## src/rtl/mi_sequencer.sv

```systemverilog
// Fetch/decode/execute controller around the micro-instruction ROM.
// Runs memory handshakes and resolves jumps and BSR against ALU flags.
module mi_sequencer #(
   parameter int unsigned     AW       = 11,
   parameter logic [AW-1:0]   RESET_PC = '0,
   parameter int unsigned     ACK_MAX  = 15
) (
   input  logic          clk,
   input  logic          rst_n,
   input  logic          run,
   input  logic [21:0]   mem_rdata,
   input  logic          mem_ack,
   output logic [AW-1:0] mem_addr,
   output logic          mem_rd,
   output logic          mem_wr,
   output logic [21:0]   mi_instr,
   input  logic [32:0]   mi_word,
   input  logic          flag_z,
   input  logic          flag_cy,
   output logic [32:0]   ctrl_word,
   output logic          ctrl_valid,
   output logic [AW-1:0] pc,
   output logic          illegal,
   output logic          bus_err
);

   typedef enum logic [2:0] {
      S_IDLE, S_FETCH, S_DECODE, S_EXEC, S_MEM, S_ERR
   } state_e;

   typedef enum logic [3:0] {
      C_JMP, C_JZE, C_JNE, C_JCY, C_BSR,
      C_MOV, C_ADW, C_MOM, C_ILL
   } cls_e;

   state_e        state_q, state_d;
   logic [AW-1:0] pc_q, pc_d;
   logic [AW-1:0] link_q, link_d;
   logic [21:0]   instr_q, instr_d;
   logic [32:0]   ctrl_word_q, ctrl_word_d;
   logic          ctrl_valid_q, ctrl_valid_d;
   logic          illegal_q, illegal_d;
   logic          bus_err_q, bus_err_d;
   logic [3:0]    wait_q, wait_d;
   logic          mr_q, mr_d;
   logic          mw_q, mw_d;

   cls_e          cls;
   logic [10:0]   op11;
   logic [11:0]   op12;
   logic [AW-1:0] pc_inc;
   logic [AW-1:0] tgt_j;
   logic [AW-1:0] tgt_b;
   logic          tmo;
   state_e        fetch_nxt;

   assign op11   = instr_q[21:11];
   assign op12   = instr_q[21:10];
   assign pc_inc = pc_q + AW'(1);
   assign tgt_j  = instr_q[AW-1:0];
   assign tgt_b  = AW'(instr_q[9:0]);
   assign tmo    = (wait_q == 4'(ACK_MAX - 1));
   // Leaving an instruction only parks in IDLE when run has dropped
   assign fetch_nxt = run ? S_FETCH : S_IDLE;

   always_comb begin
      cls = C_ILL;
      unique case (1'b1)
         op11 == 11'h400: cls = C_JMP;
         op11 == 11'h500: cls = C_JZE;
         op11 == 11'h600: cls = C_JNE;
         op11 == 11'h700: cls = C_JCY;
         op12 == 12'h100: cls = C_MOV;
         op12 == 12'h180: cls = C_ADW;
         op12 == 12'h1C0: cls = C_BSR;
         op12 == 12'h200: cls = C_MOM;
         op12 == 12'h280: cls = C_MOM;
         default:         cls = C_ILL;
      endcase
   end

   always_comb begin
      state_d      = state_q;
      pc_d         = pc_q;
      link_d       = link_q;
      instr_d      = instr_q;
      ctrl_word_d  = '0;
      ctrl_valid_d = 1'b0;
      illegal_d    = 1'b0;
      bus_err_d    = bus_err_q;
      wait_d       = '0;
      mr_d         = mr_q;
      mw_d         = mw_q;
      mem_addr     = pc_q;
      mem_rd       = 1'b0;
      mem_wr       = 1'b0;
      unique case (state_q)
         S_IDLE: begin
            if (run && !bus_err_q) state_d = S_FETCH;
         end
         S_FETCH: begin
            mem_rd = 1'b1;
            if (mem_ack) begin
               instr_d = mem_rdata;
               state_d = S_DECODE;
            end else if (tmo) begin
               bus_err_d = 1'b1;
               state_d   = S_ERR;
            end else begin
               wait_d = wait_q + 4'd1;
            end
         end
         S_DECODE: begin
            if (cls == C_ILL) begin
               illegal_d = 1'b1;
               pc_d      = pc_inc;
               state_d   = fetch_nxt;
            end else begin
               state_d = S_EXEC;
            end
         end
         S_EXEC: begin
            pc_d    = pc_inc;
            state_d = fetch_nxt;
            unique case (cls)
               C_JMP: pc_d = tgt_j;
               C_JZE: if (flag_z) pc_d = tgt_j;
               C_JNE: if (!flag_z) pc_d = tgt_j;
               C_JCY: if (flag_cy) pc_d = tgt_j;
               C_BSR: begin
                  link_d = pc_inc;
                  pc_d   = tgt_b;
               end
               default: begin
                  if (mi_word[25] && mi_word[24]) begin
                     illegal_d = 1'b1;
                  end else begin
                     ctrl_word_d  = mi_word;
                     ctrl_valid_d = 1'b1;
                     if (mi_word[25] || mi_word[24]) begin
                        mr_d    = mi_word[25];
                        mw_d    = mi_word[24];
                        pc_d    = pc_q;
                        state_d = S_MEM;
                     end
                  end
               end
            endcase
         end
         S_MEM: begin
            mem_addr = tgt_b;
            mem_rd   = mr_q;
            mem_wr   = mw_q;
            if (mem_ack) begin
               pc_d    = pc_inc;
               state_d = fetch_nxt;
            end else if (tmo) begin
               bus_err_d = 1'b1;
               state_d   = S_ERR;
            end else begin
               wait_d = wait_q + 4'd1;
            end
         end
         S_ERR: state_d = S_ERR;
         default: state_d = S_IDLE;
      endcase
   end

   always_ff @(posedge clk) begin
      if (!rst_n) begin
         state_q      <= S_IDLE;
         pc_q         <= RESET_PC;
         link_q       <= '0;
         instr_q      <= '0;
         ctrl_word_q  <= '0;
         ctrl_valid_q <= 1'b0;
         illegal_q    <= 1'b0;
         bus_err_q    <= 1'b0;
         wait_q       <= '0;
         mr_q         <= 1'b0;
         mw_q         <= 1'b0;
      end else begin
         state_q      <= state_d;
         pc_q         <= pc_d;
         link_q       <= link_d;
         instr_q      <= instr_d;
         ctrl_word_q  <= ctrl_word_d;
         ctrl_valid_q <= ctrl_valid_d;
         illegal_q    <= illegal_d;
         bus_err_q    <= bus_err_d;
         wait_q       <= wait_d;
         mr_q         <= mr_d;
         mw_q         <= mw_d;
      end
   end

   assign mi_instr   = instr_q;
   assign ctrl_word  = ctrl_word_q;
   assign ctrl_valid = ctrl_valid_q;
   assign pc         = pc_q;
   assign illegal    = illegal_q;
   assign bus_err    = bus_err_q;

endmodule

```

## config.mk

```make
export PLATFORM = asap7
export DESIGN_NAME = mi_sequencer
export DESIGN_NICKNAME = d
export VERILOG_FILES = /design/src/rtl/mi_sequencer.sv
export SDC_FILE = /design/constraint.sdc
export NUM_CORES = 1
export LEC_CHECK = 0
export ABC_AREA = 1
export BUFFER_PORTS_ARGS = -buffer_cell BUFx2_ASAP7_75t_R
export CAP_MARGIN = 20
export CORE_MARGIN = 2
export CORE_UTILIZATION = 40
export CORNER = TC
export CTS_BUF_LIST = BUFx8_ASAP7_75t_R
export DETAILED_ROUTE_END_ITERATION = 7
export GPL_TIMING_DRIVEN = 0
export PLACE_DENSITY_LB_ADDON = 0.2
export SKIP_CTS_REPAIR_TIMING = 1
export SLEW_MARGIN = 20
export SYNTH_ARGS = -nofsm -noshare
export SYNTH_HDL_FRONTEND = slang
export SYNTH_SLANG_ARGS = --single-unit
```

## constraint.sdc

```tcl
# times in ps, capacitances in fF
create_clock -name clk -period 516 [get_ports clk]
set_clock_uncertainty 5 [all_clocks]
set_input_delay 25.8 -clock clk [delete_from_list [all_inputs] [get_ports clk]]
set_output_delay 25.8 -clock clk [all_outputs]
set_load 5 [all_outputs]
```

==> out/qor.tcl, run 1 <==
set qor(post-layout-total-power_mw) 0.4423
set qor(first_iter_violations) 126
set qor(cts_tree) {built}
set qor(grt_pass1_vias) 4593
set qor(violations_in_the_final_reports) {hold timing}
set qor(syn_avg_cell_area_sq_um) 0.1212
set qor(timing.setup.tns_ps) 0
set qor(fp.dieW_um) 16.58
set qor(holdPathStages) 3
set qor(worstMarginPinSlew_ps) 106.9
set qor(grt_start_max_net_pins) 16
set qor(floorplan.die_area_sq_um) 274.8
set qor(cts_inserted_buffers) 9
set qor(post-place-ws_ps) 187.0
set qor(synth.net_count) 583
set qor(yosys_warnings) 1
set qor(place_congestion) 0.5469
set qor(tritoncts_num_sinks) 78
set qor(layout_worst_path_cycle_share_pct) 66.63
set qor(final-hold-violation-count) 1
set qor(status) {complete, but fails checks}
set qor(antenna_cells) 0
set qor(worst_ir_drop_on_vdd_mv) 1.773
set qor(die_h_um) 16.58
set qor(r2r_slack_ps) 191
set qor(criticalPathCategory) {reg2out}
set qor(crit-reg2reg-launch) {mi_instr[10]}
set qor(crit_fanout) 10
set qor(row_count) 45
set qor(initial_utilization_pct) 41.74
set qor(syn-instance-count) 522
set qor(vias) 5030
set qor(ant_nets) 0
set qor(synthToLayoutAreaGrowth_pct) 33.16
set qor(dpl_cell_area_sq_um) 76.09
set qor(headroom_to_the_max_slew_limit_pct) 66.60
set qor(cp_data_required_time_ps) 485
set qor(cp_data_arrival_time_ps) 313
set qor(netlist-cell-type-count) 31
set qor(routedLengthm2_um) 585
set qor(htree_levels) 3
set qor(numPortBuffers) 140
set qor(detail_route.wl_per_cell_um) 1.872
set qor(detail_route.vias_per_cell) 5.967
set qor(drv_cap) 0
set qor(wirelength_um) 1578
set qor(startpoint_types) {register}
set qor(fin_cells) 843
set qor(clkTransAtPathRegs_ps) 20
set qor(nets) 809
set qor(ioPinCount) 143
set qor(reg2reg_depth) 11
set qor(setup_viol_count_final) 0
set qor(synthesis.area_sq_um) 63.26
set qor(placed_cells) 752
set qor(timing.hold.worst.start) {mi_word[18]}
set qor(timing.final.crit_period_ps) 343.8
set qor(share_of_final_layout_standard_cells_stronger_than_drive_strength_1_pct) 50.33
set qor(grt.total_usage_pct) 6.641
set qor(clock.fmax_mhz) 2908
set qor(remaining_drc_errors) 0
set qor(final_core_util_pct) 55.58
set qor(worst_r2r_endpoint) {pc[7]}
set qor(seq_area_frac_synth_pct) 35.95
set qor(postLayoutSetupSlackWorst_ps) 172.2
set qor(cts-root-to-sink-buffers) 2
set qor(cts_root_buf) {BUFx8}
set qor(leakage_nw) 82.38
set qor(dr_wl_m4_um) 147
set qor(hold_end) {ctrl_word[18]}
set qor(grt_overflow) 0
set qor(synth_ff_type) {DFFHQNx1}
set qor(fp.coreArea_sq_um) 151.6
set qor(areal_power_density_over_the_cells_mw_per_mm2) 5251
set qor(total_of_flip_flops_plus_latches_after_synthesis) 78
set qor(report.final.slew_viol_count) 0
set qor(hpwlAfterDp_um) 1266
set qor(worst_hold_slack_ps) -0.1624
set qor(async_flop_share_pct) 0
set qor(design_area_sq_um) 84.24
set qor(drt-pass1-iter-count) 4
set qor(grt_first_pass_wirelength_um) 2339
set qor(rsz0062_at_grt) {false}
set qor(hold_path_class) {in2reg}
set qor(clock_latency_ps) 56
set qor(m3_wire_length_um) 753
set qor(end_kind) {primary output}
-- where the power goes --
part,internal (mW),switching [mW]
clock network,0.0674,0.0756
registers,0.188,0.00717
logic,0.0454,0.0582
-- layout make-up --
| cell class | count | area, sq um |
|---|---|---|
| Tap cell | 90 | 2.624 |
| Multi-Input combinational cell | 321 | 34.03 |
| Clock inverter | 7 | 1.108 |
| Buffer | 20 | 1.837 |
| Clock buffer | 9 | 1.575 |
| Fill cell | 791 | 67.32 |
| Sequential cell | 78 | 22.74 |
| Inverter | 103 | 4.651 |
| Timing Repair Buffer | 215 | 15.67 |
-- worst max-delay path: stages (launching register included) --
cell and delay (ps):
DFFHQNx1 68, NAND2x1 39, NOR2x2 35, BUFx2 49
NOR2x1 18, AO21x1 18, BUFx2 27
-- how the worst max path moves through the flow --
stage / from / to / slack [ps] / cells past startpoint
final: state_q[0] / mem_addr[6] / 172 / 6
after global routing: state_q[0] / mem_addr[3] / 159 / 6
after CTS: state_q[0] / mem_addr[3] / 171 / 6
after detailed placement: mi_instr[10] / pc[7] / 187 / 11
after global placement: mi_instr[10] / pc[8] / 188 / 11
after floorplan: mi_instr[18] / pc[7] / 206 / 11
-- state kept, by name, summed over array words and instances (netlist names) --
name        flops
illegal         1
mw_q            1
wait_q          4
mr_q            1
bus_err         1
ctrl_word      33
pc             11
state_q         3
ctrl_valid      1
mi_instr       22
-- cells by family after synthesis --
group                  Yosys count  share of synthesized area [%]
flip-flops                      78                          35.95
buffers and inverters          123                          10.26
XOR/XNOR                         9                          2.282
AO/OA/AOI/OAI                  125                          20.79
AND/OR/NAND/NOR                187                          30.72
-- metal layers --
layer | track usage [%] | vias up | part of all wire (%)
M7 | 0 | - | 0
M6 | 0 | 0 | 0
M5 | 3.241 | 0 | 5.8
M4 | 3.354 | 97 | 9.3
M3 | 12.77 | 257 | 48
M2 | 13.16 | 2595 | 37
M1 | - | 2081 | -
-- placed cells by master, fill, tap and decap left out, types with 3 or more instances in the layout --
| cell | count |
|---|---|
| NOR2x1 | 50 |
| AO21x1 | 23 |
| BUFx8 | 9 |
| NAND2x1 | 30 |
| NAND2x2 | 6 |
| AOI21x1 | 28 |
| NOR2x2 | 6 |
| DFFHQNx1 | 78 |
| BUFx3 | 3 |
| OR3x1 | 5 |
| BUFx2 | 229 |
| INVx1 | 99 |
| OAI21x1 | 14 |
| AND2x2 | 42 |
| NOR3x1 | 18 |
| XOR2x2 | 9 |
| NAND3x1 | 11 |
| AND3x1 | 14 |
| OA21x2 | 54 |
-- Yosys cell counts, types with 9 or more instances --
cell type	instances	area [sq um]
AND3x1	14	1.225
OA21x2	54	5.511
AO21x1	23	2.012
OAI21x1	14	1.633
NAND2x1	30	2.624
DFFHQNx1	78	22.74
BUFx2	14	1.021
NOR2x1	50	4.374
INVx1	99	4.330
XOR2x2	9	1.443
AOI21x1	28	3.266
AND2x2	42	3.674
NOR3x1	18	2.887
NAND3x1	11	1.764
No activity file was read; power rests on OpenSTA's default activity.
==> run 2: changes to the inputs <==
- clock period: 516 -> 287 ps (I/O delays scaled with it)
==> out/qor.tcl, run 2 (synthesized netlist as in run 1, its figures left out) <==
set qor(violations_in_the_final_reports) {setup timing}
set qor(worst_hold_slack_ps) 0.8367 ;# +0.9990 ps
set qor(initial_utilization_pct) 41.74 ;# unchanged
set qor(htree_levels) 3 ;# unchanged
set qor(worst_r2r_endpoint) {pc[8]}
set qor(synthToLayoutAreaGrowth_pct) 49.85
set qor(net_switching_fraction_of_the_power_pct) 32.48 ;# +0.59 points
set qor(crit_family) {simple AND/OR/NAND/NOR gates}
set qor(power_frac_clock_pct) 31.8 ;# -0.5 points
set qor(holdPathStages) 4 ;# +1
set qor(max_stage_delay_ps) 75 ;# +7 ps
set qor(status) {complete, but fails checks}
set qor(grt_overflow) 0 ;# unchanged
set qor(worst_ir_drop_on_vdd_mv) 3.097 ;# +75%
set qor(rsz0062_at_grt) {true}
set qor(place_congestion) 0.5543 ;# +1.4%
set qor(postLayoutSetupSlackWorst_ps) -20.97 ;# -193.1 ps
set qor(combinationalPowerShare_pct) 26.3 ;# +2.9 points
set qor(highest_count_cells_in_the_layout_ignoring_fill_and_taps) {BUFx2 (251), INVx1 (97), DFFHQNx1 (75)}
set qor(ant_nets) 0 ;# unchanged
set qor(wirelength_um) 1745 ;# +11%
set qor(dpl_cell_area_sq_um) 76.14 ;# about the same
set qor(grt_start_max_net_pins) 17 ;# +1
set qor(timing.final.crit_period_ps) 308.0
set qor(hold_path_class) {in2reg}
set qor(cp_data_required_time_ps) 325 ;# -160 ps
set qor(layout_worst_path_cycle_share_pct) 107.3
set qor(power_switching_mw) 0.2727 ;# +93%
set qor(share_of_final_layout_standard_cells_stronger_than_drive_strength_1_pct) 56.51 ;# +6.2 points
set qor(r2r_slack_ps) -21 ;# -212 ps
set qor(reg2reg_depth) 11 ;# unchanged
set qor(crit_fanout) 6 ;# -4
set qor(remaining_drc_errors) 0 ;# unchanged
set qor(grt.total_usage_pct) 6.725 ;# +0.084 points
set qor(timing.hold.worst.start) {run}
set qor(post-layout-total-power_mw) 0.8398 ;# +90%
set qor(drt-pass1-iter-count) 3 ;# -1
set qor(antenna_cells) 0 ;# unchanged
set qor(leakage_nw) 100.7 ;# +22%
set qor(cts_tree) {built}
set qor(crit_slowest_cell) {DFFHQNx2}
set qor(commonest_non_fill_non_tap_cell_in_the_layout) {BUFx2}
set qor(crit-reg2reg-launch) {mi_instr[15]}
set qor(criticalPathCategory) {reg2reg}
set qor(cp_data_arrival_time_ps) 346 ;# +33 ps
set qor(row_count) 45 ;# unchanged
set qor(startpoint_types) {register}
set qor(cts_inserted_buffers) 9 ;# unchanged
set qor(clkTransAtPathRegs_ps) 19 ;# about the same
set qor(grt_pass1_vias) 4528 ;# -1.4%
set qor(hold_end) {state_q[0]}
set qor(end_kind) {register}
set qor(areal_power_density_over_the_cells_mw_per_mm2) 8859 ;# +69%
set qor(tritoncts_num_sinks) 78 ;# unchanged
set qor(cp_num_buf_inv) 2 ;# unchanged
set qor(internal_power_mw) 0.5669 ;# +88%
set qor(setup_viol_count_final) 42 ;# +42
set qor(timing.setup.tns_ps) -383.3 ;# -383.3 ps
set qor(ioPinCount) 143 ;# unchanged
set qor(filler_cell_count) 789 ;# -0.25%
set qor(design_area_sq_um) 94.80 ;# +13%
set qor(worstMarginPinSlew_ps) 63.62 ;# -43.25 ps
set qor(worstPathCellList) {NAND2x2 > NOR2x2 > NAND2x2 > NOR2x2 > NOR2x2 > AOI21x1 > INVx3 > NAND2x2 > BUFx12f > AO21x2 > NOR2x2}
set qor(worst_path_most_repeated_cell) {NOR2x2}
set qor(fin_cells) 920 ;# +9.1%
set qor(final-hold-violation-count) 0 ;# -1
set qor(nets) 886 ;# +9.5%
set qor(placed_cells) 752 ;# unchanged
set qor(power.share.sequential_pct) 41.9 ;# -2.3 points
set qor(fp.dieW_um) 16.58 ;# unchanged
set qor(drv_cap) 0 ;# unchanged
set qor(clock_latency_ps) 55 ;# about the same
set qor(hpwlAfterDp_um) 1264 ;# -0.12%
set qor(numPortBuffers) 140 ;# unchanged
set qor(headroom_to_the_max_slew_limit_pct) 80.12 ;# +14 points
set qor(die_h_um) 16.58 ;# unchanged
set qor(cts-root-to-sink-buffers) 2 ;# unchanged
set qor(report.final.slew_viol_count) 0 ;# unchanged
set qor(grt_first_pass_wirelength_um) 2351 ;# +0.51%
set qor(cts_root_buf) {BUFx8}
set qor(vias) 5405 ;# +7.5%
set qor(detail_route.wl_per_cell_um) 1.897 ;# +1.3%
set qor(fp.coreArea_sq_um) 151.6 ;# unchanged
set qor(max_ffs_per_register) 33 ;# unchanged
set qor(detail_route.vias_per_cell) 5.875 ;# -1.5%
set qor(first_iter_violations) 55 ;# -56%
set qor(floorplan.die_area_sq_um) 274.8 ;# unchanged
set qor(clock.fmax_mhz) 3247
run 2: tightest hold or removal path, cell delays in order:
cell,delay [ps]
BUFx2,19
NAND2x1,10
AO21x1,23
AOI21x1,10
run 2: area by class of cell:
type / instances / area (sq um) / share of cell area (%)
Inverter: 103 / 4.695 / 4.952
Clock inverter: 7 / 1.604 / 1.692
Sequential cell: 78 / 22.79 / 24.04
Clock buffer: 9 / 1.575 / 1.661
Multi-Input combinational cell: 322 / 36.71 / 38.73
Tap cell: 90 / 2.624 / 2.768
Timing Repair Buffer: 291 / 22.57 / 23.81
Buffer: 20 / 2.231 / 2.353
run 2: worst max-delay path by stage:
stage	from	to	slack, ps	cells after the start
floorplan	mi_instr[15]	pc[7]	-21	11
CTS	state_q[0]	mem_addr[3]	-45	6
detailed placement	mi_instr[10]	pc[8]	-43	11
finish	mi_instr[15]	pc[8]	-21	11
global route	mi_instr[20]	pc[7]	-31	10
global placement	mi_instr[11]	pc[8]	-41	11
run 2: stage by stage:
step	util, %	setup WS [ps]
floorplan	-	-20.71
global placement	50.24	-41.18
detailed placement	50.24	-43.42
CTS	52.33	-45.41
global route	62.55	-31.08
finish	62.55	-20.97
run 2: routing by layer:
metal	track usage [%]	part of all wire [%]	wire length, um
M2	13.11	36	621
M3	12.27	47	826
M4	4.238	11	185
M5	3.545	6.4	112
M6	0	0	0
M7	0	0	0
run 2: power groups by stage:
stage / combinational [mW] / sequential (mW) / clock [mW]
final: 0.221 / 0.352 / 0.267
after global routing: 0.231 / 0.352 / 0.281
after detailed placement: 0.170 / 0.364 / 0
after floorplan: 0.129 / 0.362 / 0
after CTS: 0.170 / 0.352 / 0.270
after global placement: 0.169 / 0.364 / 0
==> run 3: changes to the inputs <==
- ABC_AREA: 1 -> 0
==> out/qor.tcl, run 3 <==
set qor(yosysMostFrequentCell) {INVx1}
set qor(setup_viol_count_final) 40 ;# -4.8%
set qor(ioPinCount) 143 ;# unchanged
set qor(status) {complete, but fails checks}
set qor(timing.final.crit_period_ps) 300.2 ;# -7.771 ps
set qor(startpoint_types) {register}
set qor(wirelength_um) 1443 ;# -17%
set qor(cts-root-to-sink-buffers) 2 ;# unchanged
set qor(headroom_to_the_max_slew_limit_pct) 75.56 ;# -4.6 points
set qor(htree_levels) 3 ;# unchanged
set qor(vias) 4497 ;# -17%
set qor(die_h_um) 15.41 ;# -7.0%
set qor(synth_top_area_share_pct) 43.69 ;# +7.7 points
set qor(areal_power_density_over_the_cells_mw_per_mm2) 9499 ;# +7.2%
set qor(detail_route.vias_per_cell) 6.028 ;# +2.6%
set qor(share_of_final_layout_standard_cells_stronger_than_drive_strength_1_pct) 62.05 ;# +5.5 points
set qor(synthToLayoutAreaGrowth_pct) 44.50
set qor(seq_area_sq_um) 22.77 ;# about the same
set qor(remaining_drc_errors) 0 ;# unchanged
set qor(filler_cell_count) 662 ;# -16%
set qor(numPortBuffers) 141 ;# +0.71%
set qor(violations_in_the_final_reports) {setup timing}
set qor(cts_inserted_buffers) 9 ;# unchanged
set qor(crit_fanout) 4 ;# -2
set qor(tritoncts_num_sinks) 78 ;# unchanged
set qor(synth.net_count) 476 ;# -18%
set qor(grt_start_max_net_pins) 15 ;# -2
set qor(timing.setup.tns_ps) -286.0 ;# +97.30 ps
set qor(netlist-cell-type-count) 31 ;# unchanged
set qor(grt.total_usage_pct) 6.529 ;# -0.20 points
set qor(worst_hold_slack_ps) 0.9436 ;# +0.1070 ps
set qor(nets) 720 ;# -19%
set qor(worstMarginPinSlew_ps) 78.21 ;# +14.59 ps
set qor(synth_top_cells_by_area) {DFFHQNx1 (44%), AND2x2 (8.1%), INVx1 (6.8%), OA211x2 (6.3%), OR2x2 (4.4%)}
set qor(floorplan.die_area_sq_um) 237.4 ;# -14%
set qor(report.final.slew_viol_count) 0 ;# unchanged
set qor(synth_largest_area_cell) {DFFHQNx1}
set qor(syn-instance-count) 415 ;# -20%
set qor(layout_worst_path_cycle_share_pct) 104.6 ;# -2.7 points
set qor(postLayoutSetupSlackWorst_ps) -13.20 ;# +7.771 ps
set qor(worst_ir_drop_on_vdd_mv) 3.346 ;# +8.0%
set qor(m3_wire_length_um) 621 ;# -25%
set qor(grt_pass1_vias) 3726 ;# -18%
set qor(row_count) 41 ;# -8.9%
set qor(clkTransAtPathRegs_ps) 18 ;# about the same
set qor(fp.coreArea_sq_um) 125.5 ;# -17%
set qor(rsz0062_at_grt) {true}
set qor(grt_overflow) 0 ;# unchanged
set qor(place_congestion) 0.5751 ;# +3.8%
set qor(ant_nets) 0 ;# unchanged
set qor(clock.fmax_mhz) 3331 ;# +2.6%
set qor(commonest_non_fill_non_tap_cell_in_the_layout) {BUFx2}
set qor(initial_utilization_pct) 41.47 ;# -0.27 points
set qor(routedLengthm2_um) 556 ;# -10%
set qor(synth_ff_type) {DFFHQNx1}
set qor(cts_tree) {built}
set qor(cp_data_required_time_ps) 324 ;# about the same
set qor(clock_latency_ps) 55 ;# about the same
set qor(antenna_cells) 0 ;# unchanged
set qor(hold_path_class) {in2reg}
set qor(synth_common_cells) {INVx1 (81), DFFHQNx1 (78), AND2x2 (48), OA211x2 (28), OR2x2 (26)}
set qor(drv_cap) 0 ;# unchanged
set qor(highest_count_cells_in_the_layout_ignoring_fill_and_taps) {BUFx2 (214), DFFHQNx1 (76), INVx1 (75)}
set qor(end_kind) {register}
set qor(hpwlAfterDp_um) 1082 ;# -14%
set qor(cp_data_arrival_time_ps) 338 ;# -8 ps
set qor(leakage_nw) 81.53 ;# -19%
set qor(multi_input_gate_area_in_the_final_layout_sq_um) 24.89 ;# -32%
set qor(first_iter_violations) 79 ;# +44%
set qor(dr_wl_m4_um) 200 ;# +8.1%
set qor(cts_root_buf) {BUFx8}
set qor(fp.dieW_um) 15.41 ;# -7.0%
set qor(yosys_warnings) 1 ;# unchanged
set qor(detail_route.wl_per_cell_um) 1.934 ;# +2.0%
set qor(seq_area_frac_synth_pct) 43.69 ;# +7.7 points
set qor(drt-pass1-iter-count) 4 ;# +1
set qor(max_ffs_per_register) 33 ;# unchanged
set qor(criticalPathCategory) {reg2reg}
set qor(total_of_flip_flops_plus_latches_after_synthesis) 78 ;# unchanged
set qor(final-hold-violation-count) 0 ;# unchanged
set qor(synthesis.area_sq_um) 52.07 ;# -18%
set qor(async_flop_share_pct) 0 ;# unchanged
set qor(grt_first_pass_wirelength_um) 1971 ;# -16%
set qor(r2r_slack_ps) -13 ;# +8 ps
set qor(syn_avg_cell_area_sq_um) 0.1255 ;# +3.5%
[run 3: where the power goes]
part / internal (mW) / total, mW / switching, mW
combinational: 0.0651 / 0.127 / 0.0614
sequential: 0.336 / 0.344 / 0.00788
clock: 0.118 / 0.245 / 0.126
[run 3: worst max-delay path, stage by stage (launching register included)]
cell and delay (ps):
DFFHQNx1 59, AND3x1 28, BUFx3 21, AND3x4 25
OA31x2 30, BUFx3 22, AOI211x1 23, BUFx2 31
OA21x2 22, OA21x2 21
[run 3: cells by family after synthesis]
logic type	Yosys count	share of synthesized area (%)
xor+xnor	7	2.212
simple gates	131	23.19
flops	78	43.69
buf+inv	100	9.493
compound gates	99	21.42
[run 3: path summary, 6_finish.rpt]
path	startpoint	to	cells after the start
setup reg to reg	mi_instr[20]	pc[2]	9
hold reg to reg	mr_q	mr_q	2
setup / recovery	mi_instr[20]	pc[2]	9
hold / removal	mi_word[25]	ctrl_word[25]	3
[run 3: area by class of cell]
class                   count  share of cell area (%)
clock inverters             7                  0.7946
flip-flops and latches     78                   30.27
multi-input cells         237                   33.08
plain buffers              18                   2.306
well taps                  82                   3.178
clock buffers               9                   2.093
repair buffers            233                   23.35
inverters                  82                   4.922
[run 3: routing by layer]
metal  global-route usage, %  vias to the layer above  part of all wire (%)
M7                         0                        -                     0
M6                         0                        0                     0
M5                     2.720                        2                   4.4
M4                     3.919                       66                    14
M3                     11.15                      313                    43
M2                     14.55                     2276                    39
M1                         -                     1840                     -
[run 3: per-stage QoR]
stage	power [mW]	util, %	setup WS [ps]	std cells	instance area [sq um]
after floorplan	0.4224	-	-14.55	415	52.20
after global placement	0.4547	51.67	-27.96	638	64.87
after detailed placement	0.4553	51.67	-27.78	638	64.87
after CTS	0.6921	53.40	-58.39	654	67.04
after global routing	0.7347	59.93	-21.30	746	75.23
final	0.7147	59.93	-13.20	746	75.23
